[config.mk]
export PLATFORM = asap7
export DESIGN_NAME = sensor_reg_bank
export DESIGN_NICKNAME = d
export VERILOG_FILES = /design/src/rtl/sensor_reg_pkg.sv /design/src/rtl/sensor_channel.sv /design/src/rtl/sensor_reg_bank.sv
export SDC_FILE = /design/constraint.sdc
export NUM_CORES = 1
export LEC_CHECK = 0
export ABC_AREA = 1
export CAP_MARGIN = 25
export CORE_MARGIN = 3
export CORE_UTILIZATION = 30
export CORNER = BC
export DETAILED_ROUTE_END_ITERATION = 10
export DONT_BUFFER_PORTS = 1
export PLACE_DENSITY_LB_ADDON = 0.08
export SYNTH_ARGS = -nofsm -noshare
export SYNTH_HDL_FRONTEND = slang
export SYNTH_SLANG_ARGS = --single-unit
[constraint.sdc]
# times in ps, capacitances in fF
create_clock -name PCLK -period 470 [get_ports PCLK]
set_input_delay 70.5 -clock PCLK [delete_from_list [all_inputs] [get_ports PCLK]]
set_output_delay 70.5 -clock PCLK [all_outputs]
set_load 2 [all_outputs]
[src/rtl/sensor_reg_pkg.sv]
// sensor_reg_pkg: register offsets, STATUS field positions and channel status type
package sensor_reg_pkg;
    localparam logic [31:0] CTRL_OFS   = 32'h00;
    localparam logic [31:0] STATUS_OFS = 32'h04;
    localparam logic [31:0] DATA_OFS   = 32'h08;
    localparam int FRESH_LSB = 0;
    localparam int OVF_LSB   = 8;
    localparam int STALE_LSB = 16;
    typedef struct packed {
        logic fresh;
        logic overflow;
        logic stale;
    } chan_status_t;
endpackage

[src/rtl/sensor_channel.sv]
// sensor_channel: one channel's capture register, fresh/overflow flags and stale counter
module sensor_channel
    import sensor_reg_pkg::*;
#(
    parameter int DATA_W      = 32,
    parameter int STALE_LIMIT = 1000
) (
    input  logic              PCLK,
    input  logic              PRESET,
    input  logic              enable,
    input  logic              valid,
    input  logic [DATA_W-1:0] data,
    input  logic              rd_clr,
    input  logic              ovf_clr,
    output logic              ready,
    output logic [DATA_W-1:0] sample,
    output chan_status_t      status
);
    localparam int CW = $clog2(STALE_LIMIT + 1);
    localparam logic [CW-1:0] LIMIT = CW'(STALE_LIMIT);
    logic [CW-1:0] cnt;
    logic cap;
    assign ready = enable;
    assign cap   = valid & enable;
    // a capture beats both read-clear of fresh and W1C of overflow
    always_ff @(posedge PCLK) begin
        if (PRESET) begin
            sample <= '0;
            status <= '0;
            cnt    <= '0;
        end else begin
            if (cap) sample <= data;
            status.fresh    <= cap | (status.fresh & ~rd_clr);
            status.overflow <= (cap & status.fresh & ~rd_clr) | (status.overflow & ~ovf_clr);
            cnt             <= (cap | ~enable) ? '0 : (cnt == LIMIT ? cnt : cnt + 1'b1);
            status.stale    <= ~cap & enable & (status.stale | (cnt == LIMIT - 1'b1));
        end
    end
endmodule

[src/rtl/sensor_reg_bank.sv]
// sensor_reg_bank: sensor capture bank with APB-decoded RegisterData; irq under SENSOR_IRQ_EN
module sensor_reg_bank
    import sensor_reg_pkg::*;
#(
    parameter int          NUM_SENSORS = 4,
    parameter int          DATA_W      = 32,
    parameter logic [31:0] BASE_ADDR   = 32'h0000_0100,
    parameter int          STALE_LIMIT = 1000
) (
    input  logic                          PCLK,
    input  logic                          PRESET,
    input  logic [NUM_SENSORS-1:0]        sens_valid,
    input  logic [NUM_SENSORS*DATA_W-1:0] sens_data,
    output logic [NUM_SENSORS-1:0]        sens_ready,
    input  logic [31:0]                   PADDR,
    input  logic                          PSEL,
    input  logic                          PENABLE,
    input  logic                          PWRITE,
    input  logic [31:0]                   PWDATA,
    output logic [31:0]                   RegisterData,
    output logic                          addr_err,
    output logic                          irq
);
    localparam logic [31:0] MAP_END = 32'(8 + 4 * NUM_SENSORS);
    logic [NUM_SENSORS-1:0] en, irq_mask, fresh_n, ovf_n, stale_n, rd_clr, ovf_clr;
    logic [DATA_W-1:0] samples [NUM_SENSORS];
    chan_status_t st [NUM_SENSORS];
    logic [31:0] offs, rdata;
    logic [2:0] ch;
    logic mapped, data_sel, wr, rd, unused_ok;
    assign offs      = PADDR - BASE_ADDR;
    assign mapped    = PADDR[1:0] == 2'b00 && offs < MAP_END;
    assign data_sel  = offs >= DATA_OFS;
    assign ch        = 3'((offs - DATA_OFS) >> 2);
    assign wr        = PSEL & PENABLE & PWRITE & mapped;
    assign rd        = PSEL & PENABLE & ~PWRITE & mapped;
    assign ovf_clr   = (wr && offs == STATUS_OFS) ? PWDATA[OVF_LSB +: NUM_SENSORS] : '0;
    assign unused_ok = ^PWDATA;
    always_comb begin
        rd_clr = '0;
        for (int i = 0; i < NUM_SENSORS; i++) rd_clr[i] = rd & data_sel & (ch == 3'(i));
    end
    for (genvar i = 0; i < NUM_SENSORS; i++) begin : g_ch
        sensor_channel #(.DATA_W(DATA_W), .STALE_LIMIT(STALE_LIMIT)) u_ch (
            .PCLK(PCLK), .PRESET(PRESET), .enable(en[i]), .valid(sens_valid[i]),
            .data(sens_data[i*DATA_W +: DATA_W]), .rd_clr(rd_clr[i]), .ovf_clr(ovf_clr[i]),
            .ready(sens_ready[i]), .sample(samples[i]), .status(st[i])
        );
        assign fresh_n[i] = st[i].fresh;
        assign ovf_n[i]   = st[i].overflow;
        assign stale_n[i] = st[i].stale;
    end
    always_comb begin
        rdata = '0;
        if (offs == CTRL_OFS) begin
            rdata[15:0] = {8'(irq_mask), 8'(en)};
        end else if (offs == STATUS_OFS) begin
            rdata[FRESH_LSB +: 8] = 8'(fresh_n);
            rdata[OVF_LSB +: 8]   = 8'(ovf_n);
            rdata[STALE_LSB +: 8] = 8'(stale_n);
        end else begin
            for (int i = 0; i < NUM_SENSORS; i++) if (ch == 3'(i)) rdata = 32'(samples[i]);
        end
    end
    always_ff @(posedge PCLK) begin
        if (PRESET) begin
            en           <= '0;
            RegisterData <= '0;
            addr_err     <= 1'b0;
        end else begin
            if (wr && offs == CTRL_OFS) en <= PWDATA[NUM_SENSORS-1:0];
            RegisterData <= mapped ? rdata : '0;
            addr_err     <= PSEL & ~mapped;
        end
    end
`ifdef SENSOR_IRQ_EN
    always_ff @(posedge PCLK) begin
        if (PRESET) begin
            irq_mask <= '0;
            irq      <= 1'b0;
        end else begin
            if (wr && offs == CTRL_OFS) irq_mask <= PWDATA[8 +: NUM_SENSORS];
            irq <= |(fresh_n & irq_mask);
        end
    end
`else
    assign irq_mask = '0;
    assign irq      = 1'b0;
`endif
endmodule

[asap7_excerpts/config.mk]
# Excerpt of asap7/config.mk
# The design's config.mk overrides what is set with ?=.
export DONT_USE_CELLS          = *x1p*_ASAP7* *xp*_ASAP7*
export DONT_USE_CELLS          += SDF* ICG*
export IO_PLACER_H             ?= M4
export IO_PLACER_V             ?= M5
export PLACE_DENSITY ?= 0.60
export MIN_ROUTING_LAYER       ?= M2
export MIN_CLK_ROUTING_LAYER   ?= M4
export MAX_ROUTING_LAYER       ?= M7
[asap7_excerpts/tech.lef]
# Excerpt of asap7/lef/asap7_tech_1x_201209.lef
LAYER M2
  TYPE ROUTING ;
  DIRECTION HORIZONTAL ;
  WIDTH 0.018 ;
  PITCH 0.045 0.036 ;
END M2
LAYER M3
  TYPE ROUTING ;
  DIRECTION VERTICAL ;
  PITCH 0.036 ;
  WIDTH 0.018 ;
END M3
LAYER M4
  TYPE ROUTING ;
  DIRECTION HORIZONTAL ;
  PITCH 0.048 ;
  WIDTH 0.024 ;
END M4
LAYER M5
  TYPE ROUTING ;
  DIRECTION VERTICAL ;
  PITCH 0.048 ;
  WIDTH 0.024 ;
END M5
LAYER M6
  TYPE ROUTING ;
  DIRECTION HORIZONTAL ;
  PITCH 0.064 ;
  WIDTH 0.032 ;
END M6
LAYER M7
  TYPE ROUTING ;
  DIRECTION VERTICAL ;
  PITCH 0.064 ;
  WIDTH 0.032 ;
  TYPE ROUTING ;
  DIRECTION VERTICAL ;
END M7
# Excerpt of asap7/lef/asap7sc7p5t_28_R_1x_220121a.lef
SITE asap7sc7p5t
  CLASS CORE ;
  SIZE 0.054 BY 0.270 ;
END asap7sc7p5t
[asap7_excerpts/setRC.tcl]
# Excerpt of asap7/setRC.tcl
# kohm/um and fF/um, for estimates until the routed wires are extracted.
set_layer_rc -layer M2 -resistance 4.62311E-02 -capacitance 1.84542E-01
set_layer_rc -layer M3 -resistance 3.63251E-02 -capacitance 1.53955E-01
set_layer_rc -layer M4 -resistance 2.03083E-02 -capacitance 1.89434E-01
set_layer_rc -layer M5 -resistance 1.93005E-02 -capacitance 1.71593E-01
set_layer_rc -layer M6 -resistance 1.18619E-02 -capacitance 1.76146E-01
set_layer_rc -layer M7 -resistance 1.25311E-02 -capacitance 1.47030E-01
set_wire_rc -signal -resistance 3.23151E-02 -capacitance 1.73323E-01
set_wire_rc -clock -resistance 5.13971E-02 -capacitance 1.44549E-01
[asap7_excerpts/cells.lib]
/* Parts of the Liberty data used for synthesis and timing (excerpt, values as in the source).
   Cells: for some kinds of gate, the type with the most instances after synthesis of the first run.
   It also covers part of the worst setup path after synthesis of the first run. Delay tables are
   given for some arcs of that path, cut to the rows and columns near its slews and loads. Of an
   arc's conditions, only those that set its delay on the path are kept. Further tables are
   examples, with their first few index points only. Units and nominal conditions, the same in each
   file, are given once. Other cells, attributes and tables are omitted. */
/* asap7/lib/NLDM/asap7sc7p5t_AO_RVT_FF_nldm_211120.lib.gz */
library (asap7sc7p5t_AO_RVT_FF_nldm_211120) {
  delay_model : table_lookup;
  capacitive_load_unit (1,ff);
  leakage_power_unit : "1pW";
  time_unit : "1ps";
  voltage_unit : "1V";
  nom_temperature : 0;
  nom_voltage : 0.77;
  operating_conditions (PVT_0P77V_0C) {
    process : 1;
    temperature : 0;
    voltage : 0.77;
  }
  lu_table_template (delay_template_7x7_x1) {
    variable_1 : input_net_transition;
    variable_2 : total_output_net_capacitance;
  }
  cell (AO21x1_ASAP7_75t_R) {
    area : 0.08748;
    pin (Y) {
      direction : output;
      function : "(A1 * A2) + (B)";
      max_capacitance : 46.08;
      timing () {
        related_pin : "B";
        timing_sense : positive_unate;
        timing_type : combinational;
        when : "(!A1 * A2)";
        cell_fall (delay_template_7x7_x1) {
          index_1 ("5, 10, 20");
          index_2 ("1.44, 2.88, 5.76");
          values ( \
            "17.1689, 20.9613, 27.8794", \
            "18.2854, 22.0666, 28.9953", \
            "20.3957, 24.1997, 31.1317" \
          );
        }
      }
    }
    pin (A1) {
      direction : input;
      capacitance : 0.620008;
      rise_capacitance : 0.620008;
      fall_capacitance : 0.611597;
    }
    pin (A2) {
      direction : input;
      capacitance : 0.634173;
      rise_capacitance : 0.634173;
      fall_capacitance : 0.634001;
    }
    pin (B) {
      direction : input;
      capacitance : 0.634463;
      rise_capacitance : 0.626818;
      fall_capacitance : 0.634463;
    }
  }
}
/* asap7/lib/NLDM/asap7sc7p5t_INVBUF_RVT_FF_nldm_220122.lib.gz */
library (asap7sc7p5t_INVBUF_RVT_FF_nldm_211120) {
  lu_table_template (delay_template_7x7_x1) {
    variable_1 : input_net_transition;
    variable_2 : total_output_net_capacitance;
  }
  cell (BUFx6f_ASAP7_75t_R) {
    area : 0.1458;
    pin (Y) {
      direction : output;
      function : "A";
      max_capacitance : 184.32;
      timing () {
        related_pin : "A";
        timing_sense : positive_unate;
        timing_type : combinational;
        cell_rise (delay_template_7x7_x1) {
          index_1 ("10, 20");
          index_2 ("5.76, 11.52");
          values ( \
            "14.4453, 17.3573", \
            "17.0001, 19.9247" \
          );
        }
      }
    }
    pin (A) {
      direction : input;
      capacitance : 1.33316;
      rise_capacitance : 1.33316;
      fall_capacitance : 1.32962;
    }
  }
  cell (INVx1_ASAP7_75t_R) {
    area : 0.04374;
    leakage_power () {
      value : 32.6162;
    }
    pin (Y) {
      direction : output;
      function : "!A";
      max_capacitance : 46.08;
    }
    pin (A) {
      direction : input;
      capacitance : 0.683716;
      rise_capacitance : 0.683678;
      fall_capacitance : 0.683716;
    }
  }
}
/* asap7/lib/NLDM/asap7sc7p5t_SIMPLE_RVT_FF_nldm_211120.lib.gz */
library (asap7sc7p5t_SIMPLE_RVT_FF_nldm_250407) {
  lu_table_template (delay_template_7x7) {
    variable_1 : input_net_transition;
    variable_2 : total_output_net_capacitance;
  }
  cell (NAND2x1_ASAP7_75t_R) {
    area : 0.08748;
    cell_leakage_power : 73.0228;
    leakage_power () {
      value : 73.0228;
    }
    pin (Y) {
      direction : output;
      function : "(!A) + (!B)";
      max_capacitance : 46.08;
    }
    pin (A) {
      direction : input;
      capacitance : 1.07898;
      rise_capacitance : 1.07898;
      fall_capacitance : 1.04531;
    }
    pin (B) {
      direction : input;
      capacitance : 1.08055;
      rise_capacitance : 1.07894;
      fall_capacitance : 1.08055;
    }
  }
  cell (NAND2x2_ASAP7_75t_R) {
    area : 0.1458;
    pin (Y) {
      direction : output;
      function : "(!A) + (!B)";
      max_capacitance : 92.16;
      timing () {
        related_pin : "A";
        timing_sense : negative_unate;
        timing_type : combinational;
        cell_rise (delay_template_7x7) {
          index_1 ("10, 20");
          index_2 ("2.88, 5.76, 11.52");
          values ( \
            "11.3785, 15.3199, 23.0438", \
            "14.6549, 18.7669, 26.515" \
          );
        }
      }
    }
    pin (A) {
      direction : input;
      capacitance : 2.09909;
      rise_capacitance : 2.09909;
      fall_capacitance : 2.03619;
    }
    pin (B) {
      direction : input;
      capacitance : 2.22176;
      rise_capacitance : 2.21795;
      fall_capacitance : 2.22176;
    }
  }
  cell (NOR2x1_ASAP7_75t_R) {
    area : 0.08748;
    pin (Y) {
      direction : output;
      function : "(!A * !B)";
      max_capacitance : 46.08;
      timing () {
        related_pin : "B";
        timing_sense : negative_unate;
        timing_type : combinational;
        cell_fall (delay_template_7x7) {
          index_1 ("10, 20, 40");
          index_2 ("0.72, 1.44, 2.88");
          values ( \
            "7.09374, 9.07232, 12.5792", \
            "8.81029, 11.4265, 15.6103", \
            "11.1162, 14.5169, 20.0074" \
          );
        }
      }
    }
    pin (A) {
      direction : input;
      capacitance : 1.08944;
      rise_capacitance : 1.05275;
      fall_capacitance : 1.08944;
    }
    pin (B) {
      direction : input;
      capacitance : 1.10419;
      rise_capacitance : 1.10419;
      fall_capacitance : 1.10223;
    }
  }
  cell (XOR2x2_ASAP7_75t_R) {
    area : 0.16038;
    pin (Y) {
      direction : output;
      function : "(A * !B) + (!A * B)";
      max_capacitance : 92.16;
      timing () {
        related_pin : "A";
        timing_sense : non_unate;
        timing_type : combinational;
        cell_rise (delay_template_7x7) {
          index_1 ("20, 40");
          index_2 ("2.88, 5.76, 11.52");
          values ( \
            "30.1879, 34.6614, 42.7134", \
            "34.001, 38.463, 46.5056" \
          );
        }
      }
    }
    pin (A) {
      direction : input;
      capacitance : 0.995826;
      rise_capacitance : 0.918719;
      fall_capacitance : 0.995826;
    }
    pin (B) {
      direction : input;
      capacitance : 1.08174;
      rise_capacitance : 1.08174;
      fall_capacitance : 1.0752;
    }
  }
}
/* asap7/lib/NLDM/asap7sc7p5t_SEQ_RVT_FF_nldm_220123.lib */
library (asap7sc7p5t_SEQ_RVT_FF_nldm_220123) {
  power_lut_template (passive_power_template_7x1) {
    variable_1 : input_transition_time;
  }
  cell (DFFHQNx1_ASAP7_75t_R) {
    area : 0.2916;
    leakage_power () {
      value : 150.698;
    }
    pin (QN) {
      direction : output;
      function : "IQN";
      max_capacitance : 46.08;
    }
    pin (CLK) {
      direction : input;
      capacitance : 0.52201;
      rise_capacitance : 0.517449;
      fall_capacitance : 0.52201;
      internal_power () {
        when : "(!D * !QN)";
        fall_power (passive_power_template_7x1) {
          index_1 ("5, 10");
          values ( \
            "0.729938, 0.724046" \
          );
        }
      }
    }
    pin (D) {
      direction : input;
      capacitance : 0.62135;
      rise_capacitance : 0.62135;
      fall_capacitance : 0.619256;
    }
    ff (IQN,IQNN) {
      clocked_on : "CLK";
      next_state : "!D";
    }
  }
}
* Use of the excerpt's cells after synthesis of the first run
Cells by type:
- DFFHQNx1 | number 217, area of all instances 63.277 µm²
- NAND2x1 | number 166, area of all instances 14.522 µm²
- INVx1 | number 165, area of all instances 7.217 µm²
- NOR2x1 | number 74, area of all instances 6.474 µm²
- AO21x1 | number 28, area of all instances 2.449 µm²
- NAND2x2 | number 7, area of all instances 1.021 µm²
- XOR2x2 | number 6, area of all instances 0.962 µm²
- BUFx6f | number 2, area of all instances 0.292 µm²
- other types (23) | number 515, area of all instances 59.924 µm²
- all cells | number 1180, area of all instances 156.137 µm²

* Cell delays on the worst setup path before layout of the first run
No wires, ideal clock.
Launch: path type input -> register, input arrival 70.5 ps
Arc by arc:
- NOR2x2 | pins A->Y, edges rise->fall, input slew 0.0 ps, load 2.67 fF, arc delay 6.9 ps, arrival at the output 77.4 ps
- NAND2x2 | pins A->Y, edges fall->rise, input slew 10.1 ps, load 10.12 fF, arc delay 21.2 ps, arrival at the output 98.6 ps
- NOR2x2 | pins A->Y, edges rise->fall, input slew 35.5 ps, load 7.31 fF, arc delay 22.8 ps, arrival at the output 121.5 ps
- XOR2x2 | pins A->Y, edges fall->rise, input slew 28.0 ps, load 3.65 fF, arc delay 32.9 ps, arrival at the output 154.4 ps
- NOR2x1 | pins B->Y, edges rise->fall, input slew 15.6 ps, load 1.42 fF, arc delay 10.3 ps, arrival at the output 164.7 ps
- NAND3x1 | pins A->Y, edges fall->rise, input slew 12.8 ps, load 2.04 fF, arc delay 13.4 ps, arrival at the output 178.1 ps
- NOR2x2 | pins A->Y, edges rise->fall, input slew 23.8 ps, load 2.22 fF, arc delay 12.6 ps, arrival at the output 190.7 ps
- NAND2x2 | pins B->Y, edges fall->rise, input slew 13.7 ps, load 4.15 fF, arc delay 13.0 ps, arrival at the output 203.7 ps
- NOR2x1 | pins B->Y, edges rise->fall, input slew 19.0 ps, load 1.08 fF, arc delay 9.9 ps, arrival at the output 213.6 ps
- NAND2x1 | pins B->Y, edges fall->rise, input slew 12.1 ps, load 1.91 fF, arc delay 11.8 ps, arrival at the output 225.5 ps
- BUFx6f | pins A->Y, edges rise->rise, input slew 19.3 ps, load 11.02 fF, arc delay 19.5 ps, arrival at the output 244.9 ps
- NOR2x1 | pins B->Y, edges rise->fall, input slew 14.6 ps, load 0.63 fF, arc delay 7.6 ps, arrival at the output 252.6 ps
- AO21x1 | pins B->Y, edges fall->fall, input slew 10.2 ps, load 2.22 fF, arc delay 20.4 ps, arrival at the output 273.0 ps
- NOR2x2 | pins B->Y, edges fall->rise, input slew 14.4 ps, load 0.62 fF, arc delay 6.9 ps, arrival at the output 279.9 ps
End of the path: arrival time 279.9 ps, data required time 454.8 ps, path slack 174.9 ps

==> metrics, run 1 <==
run status completed; largest family of logic cells by synthesized area simple AND/OR/NAND/NOR gates; Routed Wire Length 4370 microns; Fmax 3370 MHz; post-synthesis xor/xnor area fraction 0.943%; Power Dens Cells 8120 nW/um^2; number of global-route vias before repair 8801; Final Critical Period 296 ps; Min-Delay Startpoint sens_data[112]; CP Data Required Time 517 ps; Final Util 31.8%; Clock Skews 5.78 ps; gr usage total 6.12%; Skew-Pair Late Insertion Delay 66 ps; sequential area share after synthesis 40.5%; most frequent cells in the layout DFFHQNx1 (217), NAND2x1 (166), INVx1 (160); Inserted Clock Buffers 14; port bufs 0; root buffer cell BUFx8; CTS Buffer Depth 3; critical path arrival 344 ps; CP startpoint PADDR[11]; # IOs 239; DRT iter0 DRCs 188; complex-gate fraction of the synthesized area 23.6%; vias 9697; Detailed Place HPWL 3290 microns; relative slew slack 30.8%; CTS tree built; Synth Register Bits 217; Initial Utilization 30.6%; post-synthesis adder-cell area fraction 0%; max cap viols 0; syn avg cell area 0.132 sq um; simple-gate share of the synthesized area 26.7%; RSZ-0062 raised after global routing false; ratio of cells with drive above 1 in the final layout 31.7%; Worst setup SP type input port; Final Hold Vio Count 0; Initial DRT Pass Iterations 4; post-detailed-route count of antenna-violating nets 0; async set-reset flop share out of synthesis 0%; vias per inst 7.36; commonest non-fill, non-tap cell in the layout DFFHQNx1; Post CTS Setup Buffer Count 0; Net Count, Synth 1381; Cell variety after synth 31; worst hold path type in -> reg; n_diodes 0; most used flip-flop cell after synthesis DFFHQNx1; core area 511 sq um; htree depth 1; die area 830 sq um; Ys Warns 1; Final Setup Violations 0; Final Max Slew Viols 0; # clock sinks 217; crit share post-route 63.1%; Syn-to-layout area delta 4.15%; global-route wire length before repair 6090 microns; clock-pin slew on the worst setup and hold paths 16 ps; Chip Width 28.8 microns; Setup CP Type in -> reg; setup TNS 0 ps; Crit Path Max Fanout 11; Max VDD drop 2850 uV; leakage 101 nW; DIE HEIGHT 28.8 microns; largest net degree at the start of global routing 63; grt ovf 0; Syn Inst Count 1180; RR Startpoint en[1]$_SDFFE_PP0P_; # DRC 0; worst-margin pin slew 221 ps; DR WL/cell 3.32 microns; row count 83; global placement routability congestion 0.532; Mapped Area 156 sq um; Post-layout nets 1345; CP Capture Type flop
## state kept, by name, summed over array words and instances, names as in the netlist
| signal | flops |
|---|---|
| RegisterData | 32 |
| g_ch.u_ch.cnt | 40 |
| g_ch.u_ch.status | 12 |
| g_ch.u_ch.sample | 128 |
| addr_err | 1 |
| en | 4 |
## logic make-up after synthesis
logic type | count (synthesis)
AND/OR/NAND/NOR | 402
AO/OA/AOI/OAI | 317
buffers and inverters | 234
flip-flops | 217
XOR/XNOR | 9
other | 1
## worst max-delay path, cell delays in order
cell and delay, ps:
NOR2x2 7, NAND2x2 22, NOR2x2 20, NAND2x2 22
INVx3 8, NOR2x2 13, NAND2x2 12, NOR3x1 11
NAND2x1 14, OR5x2 74, BUFx3 41, NOR3x1 12
## metal layers
layer  global-route usage, %  wire length, microns  up-vias
M4                      4.08                   554      154
M2                      12.7                  1680     5275
M5                      3.54                   415        2
M7                         0                     0        -
M1                         -                     -     3838
M3                      10.2                  1720      428
M6                         0                     0        0
## path summary, 6_finish.rpt
kind / end / slack (ps) / cells past startpoint
max: RegisterData[5]$_SDFF_PP0_ / 174 / 12
min: g_ch[3].u_ch.sample[16]$_SDFFE_PP0P_ / 8 / 1
max reg2reg: g_ch[1].u_ch.sample[5]$_SDFFE_PP0P_ / 232 / 5
min reg2reg: g_ch[3].u_ch.cnt[7]$_SDFFE_PP0N_ / 37 / 1
## synth_stat cells, types with 18 or more instances
cell type | n | share of area [%]
OA21x2 | 90 | 5.9
OA211x2 | 117 | 8.7
OAI21x1 | 18 | 1.3
BUFx2 | 60 | 2.8
AND3x1 | 53 | 3.0
DFFHQNx1 | 217 | 41
NOR2x2 | 20 | 1.9
INVx1 | 165 | 4.6
NOR2x1 | 74 | 4.1
NAND2x1 | 166 | 9.3
AO21x1 | 28 | 1.6
AOI21x1 | 23 | 1.7
OA22x2 | 32 | 3.0
AND2x2 | 25 | 1.4
## cell type report
| class | count | area (sq um) |
|---|---|---|
| repair buffers | 16 | 1.49 |
| tie cells | 1 | 0.0437 |
| clock inverters | 1 | 0.146 |
| well taps | 166 | 4.84 |
| multi-input cells | 728 | 80.0 |
| clock buffers | 22 | 5.45 |
| fillers | 2381 | 348 |
| flip-flops and latches | 217 | 63.3 |
| inverters | 166 | 7.36 |
## report_power, final
group | switching [W] | internal (W)
Sequential | 0.0000000527 | 0.000696
Combinational | 0.0000307 | 0.0000105
Clock | 0.000262 | 0.000322
Total | 0.000293 | 0.00103
## metrics by stage
step | instances | hold slack (ps) | total power [W] | setup slack (ps) | instance area (sq um)
after floorplan | 1180 | 35.5 | 0.000757 | 175 | 156
after global placement | 1292 | 37.2 | 0.000761 | 107 | 157
after detailed placement | 1292 | 36.7 | 0.000761 | 108 | 157
after CTS | 1317 | 5.62 | 0.00134 | 175 | 163
after global routing | 1317 | 3.94 | 0.00136 | 163 | 163
final | 1317 | 8.27 | 0.00132 | 174 | 163
## timing repair
item | CTS | global route
hold buffers | 2 | 0
gates resized for setup | 0 | 0
endpoints found under the hold margin | 5 | 0
No activity file was read; power rests on OpenSTA's default activity.
==> run 2, diff against run 1 <==
==> constraint.sdc (replaced) <==
# times in ps, capacitances in fF
create_clock -name PCLK -period 240 [get_ports PCLK]
set_input_delay 36 -clock PCLK [delete_from_list [all_inputs] [get_ports PCLK]]
set_output_delay 36 -clock PCLK [all_outputs]
set_load 2 [all_outputs]
==> metrics, run 2 (synthesized netlist as in run 1, its figures left out) <==
Worst setup SP type input port; Initial Utilization 30.6% (unchanged); critical path cell sequence NOR2x2 > NAND2x2 > NOR2x2 > NAND2x2 > OAI21x1 > NAND2x1 > BUFx3 > NOR2x1 > NAND2x1 > NOR2x1 > NAND3x1 > NOR2x1 > AOI21x1 > NAND2x1 > AOI21x1 > BUFx2 > BUFx2; max incr delay on CP 25 ps (-49 ps); Clock Skews 6.29 ps (+0.509 ps); final setup margin 13.8 ps (-160 ps); Top reg by flops g_ch.u_ch.sample; n_diodes 0 (unchanged); leakage 127 nW (+26%); CP Capture Type flop; post-detailed-route count of antenna-violating nets 0 (unchanged); commonest non-fill, non-tap cell in the layout BUFx2; htree depth 1 (unchanged); Final Max Slew Viols 0 (unchanged); ratio of cells with drive above 1 in the final layout 48.4% (+17 points); max cap viols 0 (unchanged); Crit Path Max Fanout 6 (-5); CTS Buffer Depth 3 (unchanged); run status completed; Final Setup Violations 0 (unchanged); relative slew slack 48.6% (+18 points); FILL cells 2658 (+12%); max FFs per register 128 (unchanged); vias 11300 (+17%); worst-margin pin slew 164 ps (-57.0 ps); crit share post-route 94.3%; Power Dens Cells 13900 nW/um^2 (+71%); biggest registers after layout g_ch.u_ch.sample (128), g_ch.u_ch.cnt (40), RegisterData (32); # IOs 239 (unchanged); DRT iter0 DRCs 173 (-8.0%); grt ovf 0 (unchanged); top cell family by delay on the critical path simple AND/OR/NAND/NOR gates; clock-pin slew on the worst setup and hold paths 15 ps (about the same); CP Data Required Time 293 ps (-224 ps); Syn-to-layout area delta 22.8%; DR WL/cell 2.66 microns (-20%); DIE HEIGHT 28.8 microns (unchanged); # DRC 0 (unchanged); Final Critical Period 226 ps; core area 511 sq um (unchanged); # clock sinks 217 (unchanged); Initial DRT Pass Iterations 4 (unchanged); vias per inst 6.71 (-8.8%); Max VDD drop 5120 uV (+80%); global placement routability congestion 0.540 (+1.6%); Min Hold Slack 2.69 ps (-5.58 ps); most frequent cells in the layout BUFx2 (309), DFFHQNx1 (217), NAND2x1 (166); Final Hold Vio Count 0 (unchanged); Post-layout nets 1715 (+28%); largest net degree at the start of global routing 73 (+16%); Chip Width 28.8 microns (unchanged); root buffer cell BUFx8; critical path arrival 280 ps (-64 ps); CP max-delay cell NOR2x1; Buf/Inv on CP 3 (+1); die area 830 sq um (unchanged); setup TNS 0 ps (unchanged); Inserted Clock Buffers 15 (+1); gr usage total 6.34% (+0.23 points); Setup CP Type in -> reg; Fmax 4420 MHz; port bufs 0 (unchanged); Detailed Place HPWL 3390 microns (+3.2%); Skew-Pair Late Insertion Delay 65 ps (-2 ps); global-route wire length before repair 6490 microns (+6.6%); dpl ws -34.1 ps (-142 ps); worst hold path type in -> reg; CTS tree built; Routed Wire Length 4500 microns (+3.0%); number of global-route vias before repair 10600 (+21%); RSZ-0062 raised after global routing false; row count 83 (unchanged)
-- run 2: worst paths after layout --
path	start	slack, ps	to	cells past startpoint
setup reg to reg	en[2]$_SDFFE_PP0P_	47	g_ch[2].u_ch.sample[14]$_SDFFE_PP0P_	6
setup / recovery	PADDR[11]	14	g_ch[3].u_ch.status[1]$_SDFF_PP0_	17
hold reg to reg	g_ch[3].u_ch.cnt[7]$_SDFFE_PP0N_	37	g_ch[3].u_ch.cnt[7]$_SDFFE_PP0N_	1
hold / removal	sens_data[26]	3	g_ch[0].u_ch.sample[26]$_SDFFE_PP0P_	3
-- run 2: worst min-delay path, cell delays in order --
cell,delay [ps]
BUFx2,11
OA211x2,21
BUFx2,13
-- run 2: area by class of cell --
type / count / area (sq um) / area share [%]
clock buffer: 22 / 5.22 / 2.72
inverter: 166 / 7.38 / 3.85
clock inverter: 3 / 0.525 / 0.274
sequential: 217 / 63.3 / 33.0
tap: 166 / 4.84 / 2.52
tie: 1 / 0.0437 / 0.0228
timing repair buffer: 385 / 30.2 / 15.8
multi-input combinational: 728 / 80.2 / 41.9
-- run 2: metal layers --
layer | vias up | GRT usage [%] | wire length [microns]
M7 | - | 0 | 0
M4 | 148 | 3.20 | 450
M2 | 6180 | 13.7 | 1820
M3 | 423 | 11.5 | 1930
M1 | 4578 | - | -
M6 | 0 | 0 | 0
M5 | 2 | 2.76 | 301
-- run 2: what timing repair did --
| action | 4_1_cts | 5_1_grt |
|---|---|---|
| endpoints found under the hold margin | 140 | 31 |
| gates resized for setup | 0 | 0 |
| hold buffers | 277 | 30 |
| setup buffers | 0 | 0 |
-- run 2: power breakdown --
part / switching, W / internal [W]
Sequential: 0.0000000890 / 0.00136
Combinational: 0.0000840 / 0.0000797
Clock: 0.000534 / 0.000602
-- run 2: metrics by stage --
step	total power [W]	cell area [sq um]	utilization (%)	instances
finish	0.00266	192	37.5	1688
detailed placement	0.00150	164	32.0	1356
floorplan	0.00148	156	-	1180
global route	0.00273	192	37.5	1688
CTS	0.00268	190	37.1	1658
global placement	0.00150	164	32.0	1356
==> run 3, diff against run 2 <==
--- a/config.mk
+++ b/config.mk
@@ -12,7 +12,7 @@
 export CORNER = BC
 export DETAILED_ROUTE_END_ITERATION = 10
 export DONT_BUFFER_PORTS = 1
-export PLACE_DENSITY_LB_ADDON = 0.08
+export PLACE_DENSITY = 0.48
 export SYNTH_ARGS = -nofsm -noshare
 export SYNTH_HDL_FRONTEND = slang
 export SYNTH_SLANG_ARGS = --single-unit
==> metrics, run 3 (synthesized netlist as in run 1, its figures left out) <==
Crit Path Max Fanout 126 (+120); Detailed Place HPWL 3320 microns (-2.0%); Final Max Slew Viols 0 (unchanged); total power draw 0.00262 W (-1.7%); htree depth 1 (unchanged); Inserted Clock Buffers 14 (-1); wl on M2 1640 microns (-9.5%); dpl ws -34.2 ps (-0.137 ps); grt ovf 0 (unchanged); Syn-to-layout area delta 21.7%; Initial Utilization 30.6% (unchanged); # DRC 0 (unchanged); CP Data Required Time 296 ps (+3 ps); DIE HEIGHT 28.8 microns (unchanged); leakage 126 nW (-1.4%); vias 11300 (-0.40%); max FFs per register 128 (unchanged); Chip Width 28.8 microns (unchanged); core area 511 sq um (unchanged); CTS Buffer Depth 3 (unchanged); CTS tree built; root buffer cell BUFx8; Final Hold Vio Count 0 (unchanged); n_diodes 0 (unchanged); Top reg by flops g_ch.u_ch.sample; clock-pin slew on the worst setup and hold paths 13 ps (-2 ps); post-CTS sizing 0 (unchanged); gr usage total 6.15% (-0.19 points); worst hold path type in -> reg; DRT iter0 DRCs 222 (+28%); run status finished, violations left; row count 83 (unchanged); Skew-Pair Late Insertion Delay 63 ps (-2 ps); ratio of cells with drive above 1 in the final layout 47.6% (-0.83 points); global-route wire length before repair 6340 microns (-2.3%); Power Dens Cells 13800 nW/um^2 (-0.79%); crit share post-route 114% (+20 points); number of global-route vias before repair 10900 (+2.2%); Fmax 3650 MHz (-17%); M4 Routed Length 446 microns (-0.89%); commonest non-fill, non-tap cell in the layout BUFx2; largest net degree at the start of global routing 127 (+74%); vias per inst 6.78 (+1.0%); Clock Skews 5.71 ps (-0.578 ps); relative slew slack 12.1% (-37 points); DR WL/cell 2.63 microns (-1.3%); Routed Wire Length 4380 microns (-2.7%); biggest registers after layout g_ch.u_ch.sample (128), g_ch.u_ch.cnt (40), RegisterData (32); Final Critical Period 274 ps (+47.4 ps); Initial DRT Pass Iterations 4 (unchanged); routed wl M3 1930 microns (+0.10%); # clock sinks 217 (unchanged); failing checks negative setup slack; # IOs 239 (unchanged); die area 830 sq um (unchanged); global placement routability congestion 0.540 (about the same); Final Util 37.2% (-0.34 points); final setup margin -33.7 ps (-47.4 ps); port bufs 0 (unchanged); Max VDD drop 4670 uV (-8.8%); RSZ-0062 raised after global routing false; max cap viols 0 (unchanged); critical path arrival 330 ps (+50 ps); most frequent cells in the layout BUFx2 (296), DFFHQNx1 (217), NAND2x1 (166); placed inst area 163 sq um (-0.34%); Post-layout nets 1692 (-1.3%); CP Capture Type flop; worst-margin pin slew 281 ps (+117 ps); Worst setup SP type input port; Final Setup Violations 59 (+59); setup TNS -1299 ps (-1299 ps); post-detailed-route count of antenna-violating nets 0 (unchanged); Setup CP Type in -> reg; Final Instance Area 190 sq um (-0.91%)
-- run 3: critical path, stage by stage --
cell	delay [ps]
BUFx2	11
BUFx2	21
INVx2	30
BUFx24	35
OA211x2	86
BUFx2	16
-- run 3: layout make-up --
class,count,area (sq um)
fill,2496,321
multi-input combinational,728,80.2
sequential,217,63.3
timing repair buffer,363,28.7
inverter,166,7.38
clock buffer,21,5.10
tap,166,4.84
clock inverter,2,0.394
tie,1,0.0437
-- run 3: metal layers --
layer | vias up | track usage (%) | part of all wire [%]
M1 | 4533 | - | -
M6 | 0 | 0 | 0
M2 | 6048 | 12.6 | 38
M7 | - | 0 | 0
M5 | 0 | 3.16 | 8.1
M3 | 537 | 11.6 | 44
M4 | 168 | 2.83 | 10
-- run 3: final timing paths --
kind / from / to / slack (ps) / cells past startpoint
max: PRESET / g_ch[2].u_ch.sample[20]$_SDFFE_PP0P_ / -34 / 6
min: PWDATA[1] / en[1]$_SDFFE_PP0P_ / 2 / 4
max reg2reg: g_ch[0].u_ch.cnt[0]$_SDFFE_PP0N_ / g_ch[0].u_ch.cnt[8]$_SDFFE_PP0N_ / 53 / 7
min reg2reg: g_ch[3].u_ch.cnt[7]$_SDFFE_PP0N_ / g_ch[3].u_ch.cnt[7]$_SDFFE_PP0N_ / 37 / 1
-- run 3: what timing repair did --
item	in CTS	in global routing
hold buffers	275	19
setup endpoints to repair	0	52
endpoints found under the hold margin	140	20
setup buffers	0	0
-- run 3: metrics by stage --
step,hold slack (ps),instances
finish,1.82,1664
global route,0.326,1664
CTS,-14.6,1645
detailed placement,34.4,1347
global placement,34.3,1347
floorplan,35.5,1180
-- run 3: where the power goes --
part / leakage [nW] / internal, W / switching (W) / total (W)
Combinational: 84.8 / 0.0000778 / 0.0000829 / 0.000161
Clock: 5.13 / 0.000587 / 0.000508 / 0.00109
Sequential: 35.8 / 0.00136 / 0.0000000922 / 0.00136
